**src/rtl/addsub_arbiter.sv**
```systemverilog
// addsub_arbiter: round-robin arbiter sharing one 16-bit add/sub datapath.
// Grants one requester at a time and returns a tagged result with flags.
//
// Ports:
//   clk, rst            clock, synchronous active-high reset
//   req_valid/ready     per-requester handshake, ready is one-hot or zero
//   req_a, req_b        packed operands, requester i at [i*WIDTH +: WIDTH]
//   req_sub             per-requester mode, 1 = A-B, 0 = A+B
//   rsp_valid/ready     result handshake
//   rsp_id              index of the requester owning the result
//   rsp_sum             A+B or A-B modulo 2^WIDTH
//   rsp_ovf, rsp_cout   signed overflow, carry out (1 = no borrow on sub)
//   busy                high while an operation is in flight
module addsub_arbiter #(
    parameter int NUM_REQ = 4,
    parameter int WIDTH   = 16,
    parameter int ID_W    = 2
) (
    input  logic                     clk,
    input  logic                     rst,
    input  logic [NUM_REQ-1:0]       req_valid,
    output logic [NUM_REQ-1:0]       req_ready,
    input  logic [NUM_REQ*WIDTH-1:0] req_a,
    input  logic [NUM_REQ*WIDTH-1:0] req_b,
    input  logic [NUM_REQ-1:0]       req_sub,
    output logic                     rsp_valid,
    input  logic                     rsp_ready,
    output logic [ID_W-1:0]          rsp_id,
    output logic [WIDTH-1:0]         rsp_sum,
    output logic                     rsp_ovf,
    output logic                     rsp_cout,
    output logic                     busy
);

    typedef enum logic [1:0] {
        IDLE = 2'd0,
        CALC = 2'd1,
        RESP = 2'd2
    } state_t;

    state_t            state;
    logic [ID_W-1:0]   rr_ptr;
    logic [ID_W-1:0]   id_q;
    logic [WIDTH-1:0]  a_q;
    logic [WIDTH-1:0]  b_q;
    logic              sub_q;

    logic              gnt_found;
    logic [ID_W-1:0]   gnt_id;
    logic [ID_W-1:0]   nxt_ptr;
    logic [ID_W:0]     cand;
    logic [WIDTH-1:0]  sel_a;
    logic [WIDTH-1:0]  sel_b;
    logic              sel_sub;

    logic [WIDTH-1:0]  b_eff;
    logic [WIDTH-1:0]  low;
    logic              c_msb;
    logic [1:0]        top;

    // Walk offsets from the highest down so the smallest offset from
    // rr_ptr wins; that is the first valid requester at or after rr_ptr.
    always_comb begin
        gnt_found = 1'b0;
        gnt_id    = '0;
        cand      = '0;
        for (int k = NUM_REQ - 1; k >= 0; k--) begin
            cand = {1'b0, rr_ptr} + (ID_W+1)'(k);
            if (cand >= (ID_W+1)'(NUM_REQ)) begin
                cand = cand - (ID_W+1)'(NUM_REQ);
            end
            if (req_valid[cand[ID_W-1:0]]) begin
                gnt_found = 1'b1;
                gnt_id    = cand[ID_W-1:0];
            end
        end
    end

    always_comb begin
        if (gnt_id == ID_W'(NUM_REQ - 1)) begin
            nxt_ptr = '0;
        end else begin
            nxt_ptr = gnt_id + ID_W'(1);
        end
    end

    // Operand mux for the granted requester.
    always_comb begin
        sel_a   = '0;
        sel_b   = '0;
        sel_sub = 1'b0;
        for (int i = 0; i < NUM_REQ; i++) begin
            if (gnt_id == ID_W'(i)) begin
                sel_a   = req_a[i*WIDTH +: WIDTH];
                sel_b   = req_b[i*WIDTH +: WIDTH];
                sel_sub = req_sub[i];
            end
        end
    end

    always_comb begin
        req_ready = '0;
        if (!rst && state == IDLE && gnt_found) begin
            for (int i = 0; i < NUM_REQ; i++) begin
                req_ready[i] = (gnt_id == ID_W'(i));
            end
        end
    end

    // Split the adder at the MSB so the carry into the sign bit is
    // visible; overflow is that carry XOR the final carry out.
    always_comb begin
        b_eff = b_q ^ {WIDTH{sub_q}};
        low   = {1'b0, a_q[WIDTH-2:0]}
              + {1'b0, b_eff[WIDTH-2:0]}
              + {{(WIDTH-1){1'b0}}, sub_q};
        c_msb = low[WIDTH-1];
        top   = {1'b0, a_q[WIDTH-1]}
              + {1'b0, b_eff[WIDTH-1]}
              + {1'b0, c_msb};
    end

    always_ff @(posedge clk) begin
        if (rst) begin
            state     <= IDLE;
            rr_ptr    <= '0;
            rsp_valid <= 1'b0;
            rsp_id    <= '0;
            rsp_sum   <= '0;
            rsp_ovf   <= 1'b0;
            rsp_cout  <= 1'b0;
            busy      <= 1'b0;
        end else begin
            unique case (state)
                IDLE: begin
                    if (gnt_found) begin
                        a_q    <= sel_a;
                        b_q    <= sel_b;
                        sub_q  <= sel_sub;
                        id_q   <= gnt_id;
                        rr_ptr <= nxt_ptr;
                        busy   <= 1'b1;
                        state  <= CALC;
                    end
                end
                CALC: begin
                    rsp_sum   <= {top[0], low[WIDTH-2:0]};
                    rsp_ovf   <= c_msb ^ top[1];
                    rsp_cout  <= top[1];
                    rsp_id    <= id_q;
                    rsp_valid <= 1'b1;
                    state     <= RESP;
                end
                RESP: begin
                    if (rsp_ready) begin
                        rsp_valid <= 1'b0;
                        busy      <= 1'b0;
                        state     <= IDLE;
                    end
                end
                default: begin
                    state <= IDLE;
                end
            endcase
        end
    end

endmodule

```
**config.mk**
```make
export PLATFORM = ihp-sg13g2
export DESIGN_NAME = addsub_arbiter
export DESIGN_NICKNAME = d
export VERILOG_FILES = /design/src/rtl/addsub_arbiter.sv
export SDC_FILE = /design/constraint.sdc
export NUM_CORES = 1
export LEC_CHECK = 0
export BUFFER_PORTS_ARGS = -buffer_cell sg13g2_buf_4
export CORE_MARGIN = 17
export CORE_UTILIZATION = 30
export DETAILED_ROUTE_END_ITERATION = 8
export PLACE_DENSITY = 0.52
export SLEW_MARGIN = 20
export SYNTH_ARGS = -nofsm -noshare
export SYNTH_HDL_FRONTEND = slang
export SYNTH_SLANG_ARGS = --single-unit
```
**constraint.sdc**
```tcl
create_clock -name clk -period 2.3 [get_ports clk]
set_input_delay 0 -clock clk [delete_from_list [all_inputs] [get_ports clk]]
set_output_delay 0 -clock clk [all_outputs]
set_load 0.005 [all_outputs]
```
==> results by group, run 1 <==
Outcome
  • Status: finished with violations
  • Violated checks: fanout limit

Critical path
  • Critical Path AT: 2.13 ns
  • WP data required: approximately 2.5 ns
  • Crit Path Class: flop to flop
  • Crit start category: flop
  • CP endpoint kind: flop
  • CP Max Fanout: 8
  • Reg2Reg Setup Slack: 0.35 ns
  • CP max stage cell: a22oi_1
  • Critical Path Max Stage Delay: about 0.30 ns
  • Worst-path cell chain: buf_1 -> nand2_1 -> a21oi_1 -> or4_1 -> nand3_1 -> a22oi_1 -> nor2b_1 -> a21o_1 -> a221oi_1 -> nor3_1

STA
  • RSZ-0062 raised after global routing: false
  • Max-fanout violation count: 1
  • Max-slew violation total from the final report: 0
  • Clk_skew: 0.00691 ns
  • FMAX: 512 MHz
  • Slew Limit Headroom: 78.8%
  • Final setup vio count: 0
  • Post-route minimum period: 1.95 ns
  • Setup TNS: 0 ns
  • Slew @ Worst Pin: around 0.53 ns
  • Fin worst setup slack: 0.345 ns
  • Hold Fails Final Rpt: 0
  • Period utilisation layout: 85.0%

Placement
  • Detailed placer's ending HPWL: about 18 mm
  • Post-DP Area: about 0.011 mm^2
  • Port Buf Inserts: 164
  • Pre-CTS WS: 0.359 ns
  • RD Place Congestion: 0.649

Floorplan
  • Core area: 0.0279 mm^2
  • Tapcells: 0
  • Row count: 44
  • Die height: 202 um
  • Die span in x: around 200 um
  • Initial core utilization: 30.4%
  • Ports: about 170
  • DIE AREA: 0.0409 mm^2

Routing
  • Vias: 4409
  • Post-route ant nets: 0
  • First DRT Iteration DRCs: 135
  • Vias per cell: 5.74
  • DRC Markers: 0
  • Drt wl/cell: 28.0 um
  • Routed wire length: 21.5 mm
  • Drt first pass iters: 4

Global routing
  • GRT busiest layer: Metal2
  • First-pass GRT wire length: around 33 mm
  • GRT Overall Usage: 7.12%
  • GR Util Metal3: 12.5%
  • GRT overflow: 0
  • Metal2 usage: 16.3%
  • Initial antenna violation count: 0
  • Largest net degree at the start of global routing: 17
  • Vias in the first global route: 4772
  • GR Layer Usage Metal4: 0.0651%

Power and ir drop
  • Power per cell area: between 400 and 500 mW/mm^2
  • IR drop worst, VDD: 5.38 mV
  • Leakage power: 1080 nW

Clock network
  • Clk sink count: 61
  • Inserted Clock Buffers: 17
  • CTS H-tree lvls: 4
  • Post-CTS Setup Repair Bufs: 0
  • Clock Root Buffer: buf_8
  • CTS tree: done
  • Clock Latency Late Sink: about 0.30 ns
  • CTS Hold Bufs: 2
  • Clock-pin slew on the worst setup and hold paths: 0.03 ns
  • Clk buf depth: 2
  • CTS resizes: 0

Yosys
  • Largest area contributor in the netlist: dfrbpq_1
  • Synth Cell Area: 0.00850 mm^2
  • Ys Warns: 1
  • FF+latch count, synth: 61
  • Yosys top cell area share: 35.1%
  • Avg Inst Size Synth: 16.1 um^2
  • Post-synthesis sequential area ratio: 35.1%
  • Prevailing post-synth register cell: dfrbpq_1
  • Cells after Synth: ~530
  • Synth cell types: 33
  • Synth area leaders: dfrbpq_1, mux4_1, o21ai_1

Layout
  • Diodes inserted: 0
  • Filler cell count: 1710
  • Most frequent cells in the layout: buf_4, dfrbpq_1, tiehi
  • Fraction of layout cells with a size suffix above 1: 24.7%
  • Register area: ~0.003 mm^2
  • Final core utilization: a little over two fifths
  • Commonest non-fill, non-tap cell in the layout: buf_4
  • Nets: 906
  • Finished layout cell area: 0.0120 mm^2
  • Synth-to-layout area growth: 41.3%
  • Multi-input logic area: 0.00494 mm^2

Flow run
  • Max-Cap Viols: 0

Min path
  • Class of the worst hold path: primary input to flop
## flip-flops by register name (all words and copies together) (netlist names)
signal,flops
a_q,16
rr_ptr,2
busy,1
rsp_ovf,1
rsp_id,2
b_q,16
id_q,2
state,2
rsp_sum,16
rsp_cout,1
rsp_valid,1
sub_q,1
## path summary, 6_finish.rpt
| path | cells after the start | to | start |
|---|---|---|---|
| setup / recovery | 10 | rsp_sum[15] | sub_q |
| hold / removal | 4 | b_q[9] | req_b[41] |
| setup reg to reg | 10 | rsp_sum[15] | sub_q |
| hold reg to reg | 2 | rsp_sum[9] | rsp_sum[9] |
## synthesized netlist by cell type, types with 8 or more instances
cell / instances
buf_1: 26
or2_1: 9
dfrbpq_1: 61
o21ai_1: 52
nand2_1: 51
and2_1: 9
buf_2: 13
mux4_1: 33
mux2_1: 21
nor2_1: 36
nor3_1: 27
nand3_1: 12
a21oi_1: 42
nand2b_1: 11
xnor2_1: 22
inv_1: 24
a22oi_1: 8
xor2_1: 16
## layer usage
| metal | share of wire [%] | wire, um |
|---|---|---|
| Metal5 | 0.065 | 14 |
| Metal4 | 1.1 | 234 |
| Metal3 | 50 | 10800 |
| Metal2 | 49 | 10500 |
## where the power goes
| group | total (mW) | internal [mW] | switching, mW |
|---|---|---|---|
| sequential | 2.11 | 1.86 | 0.250 |
| combinational | 2.22 | 1.14 | 1.08 |
| clock | 1.45 | 1.04 | 0.403 |
## worst max-delay path: cells and delay by family (launching register included)
kind            cells  cell delay (ns)
compound gates      4             0.73
simple gates        5             0.63
flops               1             0.25
buf+inv             1             0.21
## per-stage QoR
step,hold slack (ns),total power [mW],std cells
2_1_floorplan,0.161,3.78,588
3_3_place_gp,0.168,4.32,746
3_5_place_dp,0.169,4.35,746
4_1_cts,0.0195,5.83,768
5_1_grt,0.0240,6.16,768
6_report,0.0437,5.78,768
## logic make-up (layout without fill, tap and decap cells)
kind of cell | count (synthesis) | in the layout | share of synthesized area (%)
AO/OA/AOI/OAI | 115 | 115 | 13.1
multiplexers | 54 | 54 | 19.3
buffers and inverters | 72 | 252 | 6.70
AND/OR/NAND/NOR | 187 | 187 | 19.2
flip-flops | 61 | 61 | 35.1
XOR/XNOR | 38 | 38 | 6.49
other | 1 | 61 | 0.0854
## area by class of cell
| type | count | area share (%) |
|---|---|---|
| multi-input cells | 394 | 41.1 |
| flip-flops and latches | 61 | 24.9 |
| repair buffers | 207 | 22.8 |
| clock buffers | 17 | 6.24 |
| tie cells | 61 | 3.69 |
| inverters | 25 | 1.15 |
| clock inverters | 3 | 0.136 |
Power figures use the tool's default switching activity.
==> inputs of run 2 (changes only) <==
--- a/config.mk
+++ b/config.mk
@@ -9,7 +9,7 @@
 export CORE_MARGIN = 17
 export CORE_UTILIZATION = 30
 export DETAILED_ROUTE_END_ITERATION = 8
-export PLACE_DENSITY = 0.52
+export PLACE_DENSITY = 0.54
 export SLEW_MARGIN = 20
 export SYNTH_ARGS = -nofsm -noshare
 export SYNTH_HDL_FRONTEND = slang
==> constraint.sdc (replaced) <==
create_clock -name clk -period 1.6 [get_ports clk]
set_input_delay 0 -clock clk [delete_from_list [all_inputs] [get_ports clk]]
set_output_delay 0 -clock clk [all_outputs]
set_load 0.005 [all_outputs]
==> results by group, run 2 (synthesis gave the netlist of run 1 again) <==
Clock network
  • CTS H-tree lvls: 4 (unchanged)
  • Clk buf depth: 2 (unchanged)
  • CTS tree: done (unchanged)
  • Clock Latency Late Sink: 0.29 ns (was 0.30 ns)
  • Clock Root Buffer: buf_8 (unchanged)
  • Clk sink count: 61 (unchanged)
  • Clock-pin slew on the worst setup and hold paths: 0.03 ns (about the same)
  • Inserted Clock Buffers: 17 (unchanged)

Floorplan
  • Ports: 165 (unchanged)
  • Row count: 44 (unchanged)
  • Core area: 0.0279 mm^2 (unchanged)
  • Tapcells: 0 (unchanged)
  • DIE AREA: 0.0409 mm^2 (unchanged)
  • Initial core utilization: 30.4% (unchanged)
  • Die height: 202 um (unchanged)
  • Die span in x: 202 um (unchanged)

Layout
  • Finished layout cell area: 0.0127 mm^2 (was 0.0120 mm^2)
  • Fraction of layout cells with a size suffix above 1: 27.8% (was 24.7%)
  • Filler cell count: 1664 (was 1710)
  • Top flop regs: a_q (16), b_q (16), rsp_sum (16) (unchanged)
  • Nets: 963 (was 906)
  • Commonest non-fill, non-tap cell in the layout: buf_4 (unchanged)
  • Most frequent cells in the layout: buf_4, buf_1, tiehi (was buf_4, dfrbpq_1, tiehi)
  • Multi-input logic area: 0.00498 mm^2 (was 0.00494 mm^2)
  • Synth-to-layout area growth: 48.9% (was 41.3%)
  • Register area: 0.00300 mm^2 (was 0.00299 mm^2)
  • Diodes inserted: 0 (unchanged)

Placement
  • Post-DP Area: 0.0116 mm^2 (was 0.0112 mm^2)
  • RD Place Congestion: 0.600 (was 0.649)
  • Detailed placer's ending HPWL: 17.6 mm (was 18.2 mm)
  • Port Buf Inserts: 164 (unchanged)

STA
  • Hold Fails Final Rpt: 0 (unchanged)
  • Slew @ Worst Pin: 0.314 ns (was 0.533 ns)
  • Max-fanout violation count: 1 (unchanged)
  • Clk_skew: 0.00314 ns (was 0.00691 ns)
  • Period utilisation layout: 96.5% (was 85.0%)
  • Max-slew violation total from the final report: 0 (unchanged)
  • Final setup vio count: 0 (unchanged)
  • FMAX: 648 MHz (was 512 MHz)
  • Post-route minimum period: 1.54 ns (was 1.95 ns)
  • Slew Limit Headroom: 87.5% (was 78.8%)
  • RSZ-0062 raised after global routing: true (was false)

Routing
  • Drt first pass iters: 4 (unchanged)
  • Drt wl/cell: 25.7 um (was 28.0 um)
  • First DRT Iteration DRCs: 153 (was 135)
  • Vias: 4581 (was 4409)
  • Post-route ant nets: 0 (unchanged)
  • DRC Markers: 0 (unchanged)
  • Vias per cell: 5.55 (was 5.74)
  • Routed wire length: 21.2 mm (was 21.5 mm)

Global routing
  • GRT overflow: 0 (unchanged)
  • Initial antenna violation count: 0 (unchanged)
  • GRT Overall Usage: 6.97% (was 7.12%)
  • Largest net degree at the start of global routing: 17 (unchanged)
  • First-pass GRT wire length: 32.4 mm (was 33.1 mm)
  • Vias in the first global route: 4878 (was 4772)

Flow run
  • Max-Cap Viols: 0 (unchanged)

Outcome
  • Status: finished with violations (unchanged)
  • Violated checks: fanout limit (unchanged)

Power and ir drop
  • P_sw: 2.60 mW (was 1.73 mW)
  • Switching Fraction: 29.7% (was 30.0%)
  • IR drop worst, VDD: 16.1 mV (was 5.38 mV)
  • Power per cell area: 692 mW/mm^2 (was 481 mW/mm^2)
  • Pwr Total: 8.76 mW (was 5.78 mW)
  • Comb pwr share: 41.9% (was 38.5%)
  • Internal: 6.16 mW (was 4.05 mW)
  • Leakage power: 1060 nW (was 1080 nW)
  • Sequential share of power: 34.3% (was 36.5%)
  • Clock power frac: 23.8% (was 25.0%)

Critical path
  • WP data required: 1.78 ns (was 2.47 ns)
  • End of the critical path: rsp_sum[12] (was rsp_sum[15])
  • Reg-to-reg endpoint: rsp_sum[12] (was rsp_sum[15])
  • Reg2Reg Setup Slack: 0.06 ns (was 0.35 ns)
  • Reg2reg start: sub_q (unchanged)
  • Critical Path AT: 1.72 ns (was 2.13 ns)
  • R2r worst-path depth: 10 (unchanged)
  • Crit start category: flop (unchanged)
  • CP Max Fanout: 8 (unchanged)
  • Crit path launch: sub_q (unchanged)
  • Crit Path Class: flop to flop (unchanged)
  • CP endpoint kind: flop (unchanged)

Min path
  • Class of the worst hold path: primary input to flop (unchanged)
[run 2: worst min path at each step]
stage / startpoint / endpoint / slack (ns) / depth (start not counted)
after global placement: rst / rsp_sum[2] / 0.17 / 2
after detailed placement: rst / rsp_sum[2] / 0.17 / 2
after floorplan: rsp_sum[4] / rsp_sum[4] / 0.16 / 0
final: req_b[41] / b_q[9] / 0.04 / 4
after CTS: req_b[41] / b_q[9] / 0.02 / 4
after global routing: req_b[41] / b_q[9] / 0.02 / 4
[run 2: layer usage]
| metal | wire length (um) | up-vias | track usage, % |
|---|---|---|---|
| Metal1 | - | 2487 | - |
| Metal2 | 10200 | 2025 | 16.0 |
| Metal3 | 10600 | 67 | 12.2 |
| Metal4 | 436 | 2 | 0.0434 |
| Metal5 | 3 | - | 0 |
[run 2: power groups by stage]
stage | logic (mW) | registers (mW) | clock network (mW)
after floorplan | 2.62 | 2.80 | 0
after global placement | 3.40 | 3.00 | 0
after detailed placement | 3.43 | 3.01 | 0
after CTS | 3.48 | 3.00 | 2.13
after global routing | 4.06 | 3.06 | 2.20
final | 3.67 | 3.01 | 2.08
[run 2: per-stage QoR]
stage	hold slack (ns)	TNS [ns]	instances	utilization [%]	setup slack [ns]
6_report	0.0425	0	825	45.3	0.0565
5_1_grt	0.0238	-0.160	825	45.3	-0.0847
4_1_cts	0.0222	-0.0599	802	44.3	-0.0304
3_5_place_dp	0.172	-0.0418	779	41.4	-0.0305
3_3_place_gp	0.167	0	779	41.4	0.0157
2_1_floorplan	0.161	0	588	-	0.0519
[run 2: what timing repair did]
item | CTS | global route
setup buffers | 1 | 23
resized for setup | 3 | 28
setup endpoints to repair | 8 | 31
pin swaps | 2 | 25
cloned | 0 | 0
hold endpoints to repair | 6 | 0
hold buffers | 2 | 0
[run 2: worst max-delay path: stages, from the launching register on]
cell	delay, ns
dfrbpq_2	0.21
buf_8	0.10
inv_2	0.07
a21oi_1	0.05
a22oi_1	0.13
a22oi_1	0.10
o21ai_1	0.18
o21ai_1	0.13
a221oi_1	0.20
a21oi_1	0.10
or3_1	0.15
[run 2: final cells by class]
cell class | count | area share, %
tie | 61 | 3.50
clock inverter | 3 | 0.129
sequential | 61 | 23.7
timing repair buffer | 264 | 26.3
inverter | 25 | 1.09
clock buffer | 17 | 5.92
multi-input combinational | 394 | 39.3
==> inputs of run 3 (changes only) <==
--- a/config.mk
+++ b/config.mk
@@ -9,7 +9,7 @@
 export CORE_MARGIN = 17
 export CORE_UTILIZATION = 30
 export DETAILED_ROUTE_END_ITERATION = 8
-export PLACE_DENSITY = 0.54
+export PLACE_DENSITY = 0.51
 export SLEW_MARGIN = 20
 export SYNTH_ARGS = -nofsm -noshare
 export SYNTH_HDL_FRONTEND = slang
==> results by group, run 3 (synthesis gave the netlist of run 1 again) <==
Routing
  • Routed wire length: 21.8 mm (was 21.2 mm)
  • Metal3 wire length: 10.7 mm (was 10.6 mm)
  • Post-route ant nets: 0 (unchanged)
  • DRC Markers: 0 (unchanged)
  • Vias per cell: 5.66 (was 5.55)
  • Metal4 WL: 337 um (was 436 um)
  • Drt first pass iters: 4 (unchanged)
  • Routed length on Metal2: 10.7 mm (was 10.2 mm)
  • Drt wl/cell: 26.8 um (was 25.7 um)
  • Vias: 4612 (was 4581)
  • First DRT Iteration DRCs: 144 (was 153)

Global routing
  • Largest net degree at the start of global routing: 17 (unchanged)
  • Vias in the first global route: 4946 (was 4878)
  • GR Util Metal3: 12.6% (was 12.2%)
  • First-pass GRT wire length: 33.5 mm (was 32.4 mm)
  • GRT overflow: 0 (unchanged)
  • GRT busiest layer: Metal2 (unchanged)
  • GR Layer Usage Metal4: 0.174% (was 0.0434%)
  • GRT Overall Usage: 7.16% (was 6.97%)
  • Initial antenna violation count: 0 (unchanged)
  • Metal2 usage: 16.3% (was 16.0%)

Floorplan
  • Ports: 165 (unchanged)
  • Die height: 202 um (unchanged)
  • Tapcells: 0 (unchanged)
  • Row count: 44 (unchanged)
  • Die span in x: 202 um (unchanged)
  • Initial core utilization: 30.4% (unchanged)
  • Core area: 0.0279 mm^2 (unchanged)
  • DIE AREA: 0.0409 mm^2 (unchanged)

Layout
  • Diodes inserted: 0 (unchanged)
  • Fraction of layout cells with a size suffix above 1: 29.6% (was 27.8%)
  • Top flop regs: a_q (16), b_q (16), rsp_sum (16) (unchanged)
  • Synth-to-layout area growth: 48.9% (about the same)
  • Nets: 953 (was 963)
  • Commonest non-fill, non-tap cell in the layout: buf_4 (unchanged)
  • Most frequent cells in the layout: buf_4, tiehi, buf_1 (was buf_4, buf_1, tiehi)

Critical path
  • CP Max Fanout: 5 (was 8)
  • Crit start category: flop (unchanged)
  • Critical Path AT: 1.74 ns (was 1.72 ns)
  • WP data required: 1.78 ns (about the same)
  • Crit Path Class: flop to flop (unchanged)
  • CP endpoint kind: flop (unchanged)

Flow run
  • Max-Cap Viols: 0 (unchanged)

Placement
  • Detailed placer's ending HPWL: 18.0 mm (was 17.6 mm)
  • Port Buf Inserts: 164 (unchanged)
  • RD Place Congestion: 0.640 (was 0.600)

STA
  • Clk_skew: 0.00803 ns (was 0.00314 ns)
  • Slew @ Worst Pin: 0.367 ns (was 0.314 ns)
  • RSZ-0062 raised after global routing: true (unchanged)
  • Period utilisation layout: 97.5% (was 96.5%)
  • Max-slew violation total from the final report: 0 (unchanged)
  • Hold WS: 0.0487 ns (was 0.0425 ns)
  • Max-fanout violation count: 1 (unchanged)
  • Hold Fails Final Rpt: 0 (unchanged)
  • Setup TNS: 0 ns (unchanged)
  • Slew Limit Headroom: 85.4% (was 87.5%)
  • FMAX: 641 MHz (was 648 MHz)
  • Final setup vio count: 0 (unchanged)
  • Post-route minimum period: 1.56 ns (was 1.54 ns)

Min path
  • Class of the worst hold path: primary input to flop (unchanged)

Clock network
  • Clock Root Buffer: buf_8 (unchanged)
  • Clk sink count: 61 (unchanged)
  • Clk buf depth: 2 (unchanged)
  • Inserted Clock Buffers: 17 (unchanged)
  • CTS H-tree lvls: 4 (unchanged)
  • Clock-pin slew on the worst setup and hold paths: 0.03 ns (about the same)
  • Clock Latency Late Sink: 0.30 ns (was 0.29 ns)
  • CTS tree: done (unchanged)

Power and ir drop
  • IR drop worst, VDD: 13.4 mV (was 16.1 mV)
  • Pwr Total: 8.76 mW (about the same)
  • Leakage power: 1060 nW (about the same)
  • Power per cell area: 692 mW/mm^2 (about the same)

Outcome
  • Status: finished with violations (unchanged)
  • Violated checks: fanout limit (unchanged)
-- run 3: cell types whose count changed in the layout (fill, tap and decap cells not counted), moves of 3 or more --
| cell | previous run | this run |
|---|---|---|
| buf_1 | 69 | 53 |
| buf_2 | 16 | 21 |
| dfrbpq_1 | 52 | 49 |
| dfrbpq_2 | 9 | 12 |
-- run 3: area by class of cell --
class	instances	area, um^2
Fill cell	1670	15300
Multi-Input combinational cell	394	5000
Timing Repair Buffer	254	3290
Sequential cell	61	3010
Clock buffer	17	749
Tie cell	61	443
Inverter	25	142
Clock inverter	3	16.3
-- run 3: path summary, 6_finish.rpt --
kind / from / end / slack, ns / depth (start not counted)
hold / removal: req_a[44] / a_q[12] / 0.05 / 4
setup / recovery: sub_q / rsp_sum[12] / 0.04 / 11
setup reg to reg: sub_q / rsp_sum[12] / 0.04 / 11
hold reg to reg: id_q[0] / rsp_id[0] / 0.30 / 2
-- run 3: stage by stage --
| step | instance area, um^2 | cells | util (%) | setup slack (ns) |
|---|---|---|---|---|
| 2_1_floorplan | 8940 | 588 | - | 0.0519 |
| 3_3_place_gp | 11500 | 771 | 41.3 | 0.00654 |
| 3_5_place_dp | 11500 | 771 | 41.3 | -0.0398 |
| 4_1_cts | 12400 | 799 | 44.4 | 0.00564 |
| 5_1_grt | 12700 | 815 | 45.3 | -0.0929 |
| 6_report | 12700 | 815 | 45.3 | 0.0396 |
-- run 3: report_power, final --
group / total [mW] / switching, mW / internal (mW)
logic: 3.66 / 1.71 / 1.95
registers: 3.03 / 0.328 / 2.70
clock network: 2.07 / 0.574 / 1.50
total: 8.76 / 2.61 / 6.15
-- run 3: per-layer routing --
layer | share of wire (%) | up-vias
Metal2 | 49 | 2068
Metal1 | - | 2471
Metal4 | 1.5 | 0
Metal5 | 0 | -
Metal3 | 49 | 73
-- run 3: worst max-delay path: stages (launching register included) --
cell	delay, ns
dfrbpq_2	0.21
buf_1	0.09
buf_1	0.11
a21oi_2	0.05
or4_1	0.23
nand4_1	0.07
o21ai_1	0.10
o21ai_1	0.16
buf_2	0.12
o21ai_1	0.06
and4_1	0.10
or3_1	0.13
-- run 3: timing repair --
action                     4_1_cts  5_1_grt
hold endpoints to repair         4        0
pin swaps                        1       22
setup buffers                    6       17
setup endpoints to repair       12       29
hold buffers                     2        0
resized for setup                4       32
